## config.mk

```make
export PLATFORM = asap7
export DESIGN_NAME = ret_addr_stack
export DESIGN_NICKNAME = d
export VERILOG_FILES = /design/src/rtl/ret_addr_stack.sv
export SDC_FILE = /design/constraint.sdc
export NUM_CORES = 1
export LEC_CHECK = 0
export BUFFER_PORTS_ARGS = -buffer_cell BUFx2_ASAP7_75t_R
export CAP_MARGIN = 20
export CORE_ASPECT_RATIO = 2
export CORE_MARGIN = 0.75
export CORE_UTILIZATION = 50
export CORNER = TC
export DETAILED_ROUTE_END_ITERATION = 7
export GPL_TIMING_DRIVEN = 0
export MAX_ROUTING_LAYER = M5
export PLACE_DENSITY = 0.71
export SLEW_MARGIN = 10
export SYNTH_ARGS = -nofsm -noshare
export SYNTH_HDL_FRONTEND = slang
export SYNTH_SLANG_ARGS = --single-unit
```

## constraint.sdc

```tcl
# times in ps, capacitances in fF
create_clock -name clk -period 330 [get_ports clk]
set_input_delay 66 -clock clk [delete_from_list [all_inputs] [get_ports clk]]
set_output_delay 66 -clock clk [all_outputs]
set_load 2 [all_outputs]
```

## src/rtl/ret_addr_stack.sv

```systemverilog
// Return-address stack: pushes return IPs on calls, predicts targets on returns
// with a one-cycle registered output, and exposes a pointer/count checkpoint.
module ret_addr_stack #(
  parameter int unsigned DEPTH    = 16,
  parameter int unsigned PTR_W    = 4,
  parameter int unsigned IP_WIDTH = 48
) (
  input  logic                clk,
  input  logic                rst,
  input  logic                push_en,
  input  logic [IP_WIDTH-1:0] push_addr,
  input  logic                pop_en,
  input  logic                restore_en,
  input  logic [PTR_W-1:0]    restore_ptr,
  input  logic [PTR_W:0]      restore_cnt,
  output logic [PTR_W-1:0]    ckpt_ptr,
  output logic [PTR_W:0]      ckpt_cnt,
  output logic                ret_valid,
  output logic [IP_WIDTH-1:0] ret_target,
  output logic                underflow
);

  localparam logic [PTR_W:0] FULL_CNT = (PTR_W+1)'(DEPTH);

  logic [IP_WIDTH-1:0] mem [DEPTH];
  logic [PTR_W-1:0]    tp, tpInc, tpDec, tpNext, memWAddr;
  logic [PTR_W:0]      cnt, cntNext;
  logic                isEmpty, memWe, retTargetLoad, retValidNext, underflowNext;

  assign tpInc    = tp + 1'b1;
  assign tpDec    = tp - 1'b1;
  assign isEmpty  = (cnt == '0);
  assign ckpt_ptr = tp;
  assign ckpt_cnt = cnt;

  always_comb begin
    tpNext        = tp;
    cntNext       = cnt;
    memWe         = 1'b0;
    memWAddr      = tpInc;
    retTargetLoad = 1'b0;
    retValidNext  = 1'b0;
    underflowNext = 1'b0;
    if (restore_en) begin
      tpNext  = restore_ptr;
      cntNext = (restore_cnt > FULL_CNT) ? FULL_CNT : restore_cnt;
    end else if (push_en && pop_en) begin
      memWe = 1'b1;
      if (!isEmpty) begin
        // Return-through-call: old top is predicted, then replaced in place.
        retTargetLoad = 1'b1;
        retValidNext  = 1'b1;
        memWAddr      = tp;
      end else begin
        underflowNext = 1'b1;
        tpNext        = tpInc;
        cntNext       = (PTR_W+1)'(1);
      end
    end else if (push_en) begin
      memWe   = 1'b1;
      tpNext  = tpInc;
      cntNext = (cnt == FULL_CNT) ? cnt : cnt + 1'b1;
    end else if (pop_en) begin
      if (!isEmpty) begin
        retTargetLoad = 1'b1;
        retValidNext  = 1'b1;
        tpNext        = tpDec;
        cntNext       = cnt - 1'b1;
      end else begin
        underflowNext = 1'b1;
      end
    end
  end

  always_ff @(posedge clk or posedge rst) begin
    if (rst) begin
      tp         <= '0;
      cnt        <= '0;
      ret_valid  <= 1'b0;
      ret_target <= '0;
      underflow  <= 1'b0;
    end else begin
      tp        <= tpNext;
      cnt       <= cntNext;
      ret_valid <= retValidNext;
      underflow <= underflowNext;
      if (retTargetLoad) ret_target <= mem[tp];
    end
  end

  // Storage is deliberately not reset; occupancy alone defines validity.
  always_ff @(posedge clk) begin
    if (memWe) mem[memWAddr] <= push_addr;
  end

endmodule

```

### Word level (Yosys, flattened, before mapping)

Memory sizes are Yosys's and may differ from the RTL's. A register that Yosys moved wholly into a read port is not among the register bits.
Index checks and enable logic that the tools add are counted.

* flip-flop bits (word level): 11
* bits in latches: 0
* memory bits (writable): 768
* ROM bits: 0
* input port bits: 62
* output and inout port bits: 59
* logic and storage cells: 50
* memories: 1

Memories
* mem: depth 16, width 48, read ports 1, clocked after memory_dff 1, write ports 1, line 25 `logic [IP_WIDTH-1:0] mem [DEPTH];`

* $add $sub $neg: 4
* $mul: 0
* div/mod/pow operators: 0
* magnitude comparators: 1
* equal/unequal tests: 4
* shifts and indexed selects: 0
* mux-type cells: 31
* bitwise operators: 0
* reduce and logical (&&, ||, !) cells: 5

Operators by type and width (number)
* $mux 5: 8
* $mux 4: 8
* $mux 1: 15
* $add 5x1->5 const B: 1
* $eq 5x5->1 const B: 1
* $gt 5x5->1 const B: 1
* $logic_not 5->1: 1
* $sub 5x1->5 const B: 1
* $add 4x1->4 const B: 1
* $ne 4x3->1 const B: 1
* $ne 4x4->1 const B: 1
* $reduce_and 4->1: 1
* $reduce_bool 4->1: 1
* $sub 4x1->4 const B: 1
* $ne 3x3->1 const B: 1
* $reduce_and 2->1: 1
* $logic_and 1x1->1: 1

### Logic depth before layout (Yosys ltp)

* depth in word-level cells: 6
* depth in mapped cells: 10
* gate-level depth less buffers: 6

### Worst setup path before layout

No wires, ideal clock.

* path type: input port to flip-flop
* start: input port pop_en
* end: memory mem[6][10]
* library setup time: 18.0 ps
* arrival time: 335.7 ps
* data required time: 312.0 ps
* setup slack: -23.7 ps
* stages on the path: 9
* buffers on the path: 3
* path through: BUFx3 -> INVx1 -> OR4x2 -> AND2x4 -> OR5x1 -> BUFx6f -> BUFx4f -> NAND2x1 -> OA21x2

* cells in the longest elaborated chain, start to end: 5
* elaborated cells on any way between the ends: 7
* those cells by class: mux: 6; reduce/logical: 1

Ends and longest elaborated chain
* start, declared: line 12 `input logic pop_en,`
* $logic_and 1x1->1 *: line 47 `end else if (push_en && pop_en) begin`
* $mux 1: line 47
* $mux 1: line 44 `if (restore_en) begin`
* $mux 1: line 93 `if (memWe) mem[memWAddr] <= push_addr;`
* $mux 1 (implied by the code): line 93
* end, declared: line 25

Every way passes the cells marked *; elsewhere a longest branch is shown, timed or not.

### Worst setup path in the final report

* start: register cnt[3], in the netlist ckpt_cnt[3]
* end: memory mem[3][8]

* cells in the longest elaborated chain, start to end: 4

Ends and longest elaborated chain
* start, declared: line 27 `logic [PTR_W:0] cnt, cntNext;`
* start signal, assigned: line 84 `cnt <= cntNext;`
* $logic_not 5->1: line 32 `assign isEmpty = (cnt == '0);`
* $mux 4
* $mux 4: line 47
* $mux 4: line 44

No other way between the ends.

==> results by stage <==
STA:
- The number of hold-slack violations in the final timing report is 0.
- The transition time at the pin with the least slew margin is 105 ps.
- The setup violation total in the final timing report is just over 800.
- The minimum hold slack is around 7.0 ps.
- The final total negative setup slack is -30274 ps.
- The clock skew is ~10 ps.
- The shortest clock period the worst path allows after layout is 383 ps.
- In this run the tightest slew margin relative to its limit is roughly two thirds.
- The count of pins over their slew limit is 0.
- The worst path uses 116% of the clock period.
- The final worst setup slack is -53.4 ps.
- Setup repair after global routing could not meet its margin everywhere.
- Timing would allow up to 2.61 GHz.

Clocking:
- The tree is rooted in a BUFx16f.
- The number of buffers on the longest clock path is 3.
- The clock drives about 830 sinks.
- The clock transition at the registers of the reported paths is ~27 ps.
- The number of clock buffers inserted by TritonCTS is 40.
- TritonCTS built the clock tree.
- At the later pin of the worst-skew pair, clock insertion delay measures 89 ps.
- The number of levels in the clock H-tree is 2.

Detailed routing:
- For this run, the detailed router's first-pass iteration total came to 5.
- The antenna violation net count after detailed routing is 0.
- Dividing the detail-routed wire length by the instance count gives approximately 3.6 um.
- Wires add up to about 17000 um.
- The starting DRC count in detailed routing is about 880.
- In the routed layout, each cell is associated on average with a via count of ~8.5.
- In the routed design, unresolved DRC markers number 0.
- The number of vias after detailed routing is about 40000.

Power and ir drop:
- For this design the ratio of total power to cell area is between 20000 and 25000 nW/um^2.
- The total power consumption of the routed design is ~14 mW.
- For this design the static power due to leakage is 610 nW.
- The largest voltage drop on the vdd net is between 7 and 8 mV.

Synth:
- After synthesis, flip-flops and latches occupy ~46% of the total area.
- The count of different cell masters after synthesis is 39.
- The largest area contributor in the netlist is DFFHQNx1.
- After synthesis, the largest family of logic cells by area is compound AO/OA/AOI/OAI gates.
- The number of synthesized register bits is 827.
- The synthesized netlist devotes 0.0378% of its cell area to adder and majority cells.
- Of the total synthesized cell area, the portion taken by XOR and XNOR cells is 0.178%.
- For this run, the number of Yosys warnings is 1.
- Summing the areas of all compound-gate instances in the mapped netlist gives 28.0% of the synthesized area.
- Of all flip-flops after synthesis, the portion carrying an async set or reset was 7.13%.
- The leading register cell type out of synthesis is DFFHQNx1.
- By area the synthesized netlist is led by DFFHQNx1 (41%), AO21x1 (12%), OA21x2 (8.3%).
- The area fraction of the dominant cell type after synthesis is around 41%.
- The number of standard cells after synthesis is 3936.
- The mapped netlist covers around 540 sq um.
- The synthesized netlist devotes approximately a fifth of its cell area to simple gates.
- The average footprint of a synthesized cell is 0.137 sq um.

GRT:
- Summed over all layers, the global routing overflow is 0.
- Entering global routing, the biggest net connects 30 pins.
- The number of global-route vias before repair is between 30000 and 40000.
- The total routing resource utilization after global routing is 21.2%.
- The first global-routing pass estimated 22900 um of wire.

Placement:
- The instance area after placement is approximately 570 sq um.
- The worst setup slack after placement is -127 ps.
- The placed wire-length estimate is around 12000 um.
- The count of input and output buffers is 117.
- At the end of routability-driven placement, the weighted congestion stood at roughly 0.7.

Floorplanning:
- The floorplan row count is around 170.
- The area enclosed by the die boundary is roughly 1200 sq um.
- The die span in y is 48.0 um.
- The initial core utilization is 50.4%.
- The die is about 25 um wide.
- The boundary pin count is ~120.
- The placeable core region is between 1000 and 1500 sq um.

Final layout:
- In the final design database the tool counted approximately 4300 nets.
- The area overhead of the layout relative to synthesis is 16.4%.
- The finished layout cell area is 628 sq um.
- Of the cells placed in the final design, the portion with a size suffix greater than 1 is a little under two fifths.
- The number of antenna diodes in the final layout is 0.
- The number of fill cells is ~5400.

Worst setup path:
- The worst reg-to-reg path cell count is 9.
- The critical-path maximum fanout is 7.
- The data required time at the worst endpoint is just over 400 ps.
- By startpoint and endpoint, the worst setup path is classified as flop to flop.
- The library cell contributing the largest single delay on the critical path is DFFASRHQNx1.
- Walking the worst path, the cells encountered are AND5x2 > OR4x2 > BUFx6f > AO21x1 > AO21x1 > BUFx6f > BUFx12f > BUFx4 > OA21x2.
- STA puts the critical path data arrival time at roughly 460 ps.
- STA classifies the critical path endpoint as a flop.
- The delay of the slowest cell on the worst path is 68 ps.
- The kind of start point of the critical path is a flop.

Run status:
- The final reports fail on negative setup slack.
- The run finished, with violations left.

Hold path:
- The min-delay analysis places its worst path in the category input pin to flop.
- The worst hold path cell count is 2.

Job:
- The max-cap violation count is 0.
-- sequential cells by signal, indices dropped and copies added, names as in the netlist --
name / count
ckpt_ptr: 4
ret_valid: 1
ckpt_cnt: 5
underflow: 1
ret_target: 48
mem: 768
-- critical path, delay by kind of cell (launching register included) --
kind,cells,cell delay [ps]
buf+inv,4,110
flops,1,68
compound gates,3,84
simple gates,2,98
-- cells in the mapped netlist, types with 7 or more instances --
cell / count
AND2x2: 291
AND3x1: 56
AND4x1: 7
AO21x1: 726
AO221x1: 195
AOI21x1: 49
BUFx12f: 11
BUFx2: 240
BUFx3: 83
BUFx4f: 21
BUFx6f: 30
DFFASRHQNx1: 59
DFFHQNx1: 768
INVx1: 64
NAND2x1: 395
NOR2x1: 392
OA211x2: 50
OA21x2: 438
OAI21x1: 8
OR3x1: 8
-- where the power goes --
part / switching [mW] / leakage [nW] / internal, mW
Combinational: 2.10 / 391 / 3.22
Clock: 1.07 / 33.9 / 1.39
Sequential: 1.04 / 185 / 5.64
-- cell families after synthesis --
kind of cell,after synthesis
buffers and inverters,450
AO/OA/AOI/OAI,1480
XOR/XNOR,6
adder cells (fa/ha/maj),1
flip-flops,827
other,1
AND/OR/NAND/NOR,1171
-- per-stage QoR --
stage               cells  util [%]
floorplan            3994         -
global placement     4453      53.5
detailed placement   4455      53.6
CTS                  4638      58.4
global route         4651      58.6
finish               4651      58.6
-- per-layer routing --
metal  wire length (um)  GRT usage, %  vias up
M1                    -             -    14060
M2                 5050          30.7    22708
M3                 9760          41.2     2413
M4                 1230          1.69      323
M5                  579          3.57        0
M6                    0             -        0
M7                    0             -        -
-- final timing paths --
kind / startpoint / to / slack (ps)
min: push_addr[7] / mem[8][7] / 7
max: ckpt_cnt[3] / mem[3][8] / -53
max reg2reg: ckpt_cnt[3] / mem[3][8] / -53
min reg2reg: mem[12][6] / mem[12][6] / 64
min in group asynchronous: rst / ret_target[39] / 13
max in group asynchronous: rst / ret_target[16] / 235
-- layout by cell type (no fill, tap or decap), types with 49 or more instances in the layout --
| master | synthesis | final |
|---|---|---|
| DFFHQNx1 | 768 | 768 |
| AO21x1 | 726 | 725 |
| AO221x1 | 195 | 195 |
| NAND2x1 | 395 | 339 |
| OA211x2 | 50 | 50 |
| OA21x2 | 438 | 438 |
| AND2x2 | 291 | 289 |
| BUFx2 | 240 | 268 |
| NOR2x1 | 392 | 365 |
| BUFx6f | 30 | 110 |
| BUFx3 | 83 | 78 |
| DFFASRHQNx1 | 59 | 59 |
| BUFx12f | 11 | 136 |
| NAND2x2 | 0 | 56 |
| TIEHIx1 | 1 | 59 |
| AND3x1 | 56 | 54 |
| AOI21x1 | 49 | 49 |
| INVx1 | 64 | 57 |
-- layout make-up --
type | instances | area [sq um] | share of cell area (%)
clock buffer | 65 | 20.6 | 3.28
timing repair buffer | 256 | 30.5 | 4.86
buffer | 372 | 52.6 | 8.37
clock inverter | 7 | 1.14 | 0.181
multi-input combinational | 2658 | 261 | 41.6
tie | 59 | 2.58 | 0.411
inverter | 65 | 3.12 | 0.497
tap | 342 | 9.97 | 1.59
sequential | 827 | 246 | 39.2
-- what timing repair did --
item                                   CTS  global route
setup buffers                           68            10
setup endpoints to repair              824           823
hold buffers                             7             0
pin swaps                               24            13
gates cloned                            44            10
resized for setup                      451            48
endpoints found under the hold margin   13             0
Power figures use the tool's default switching activity.
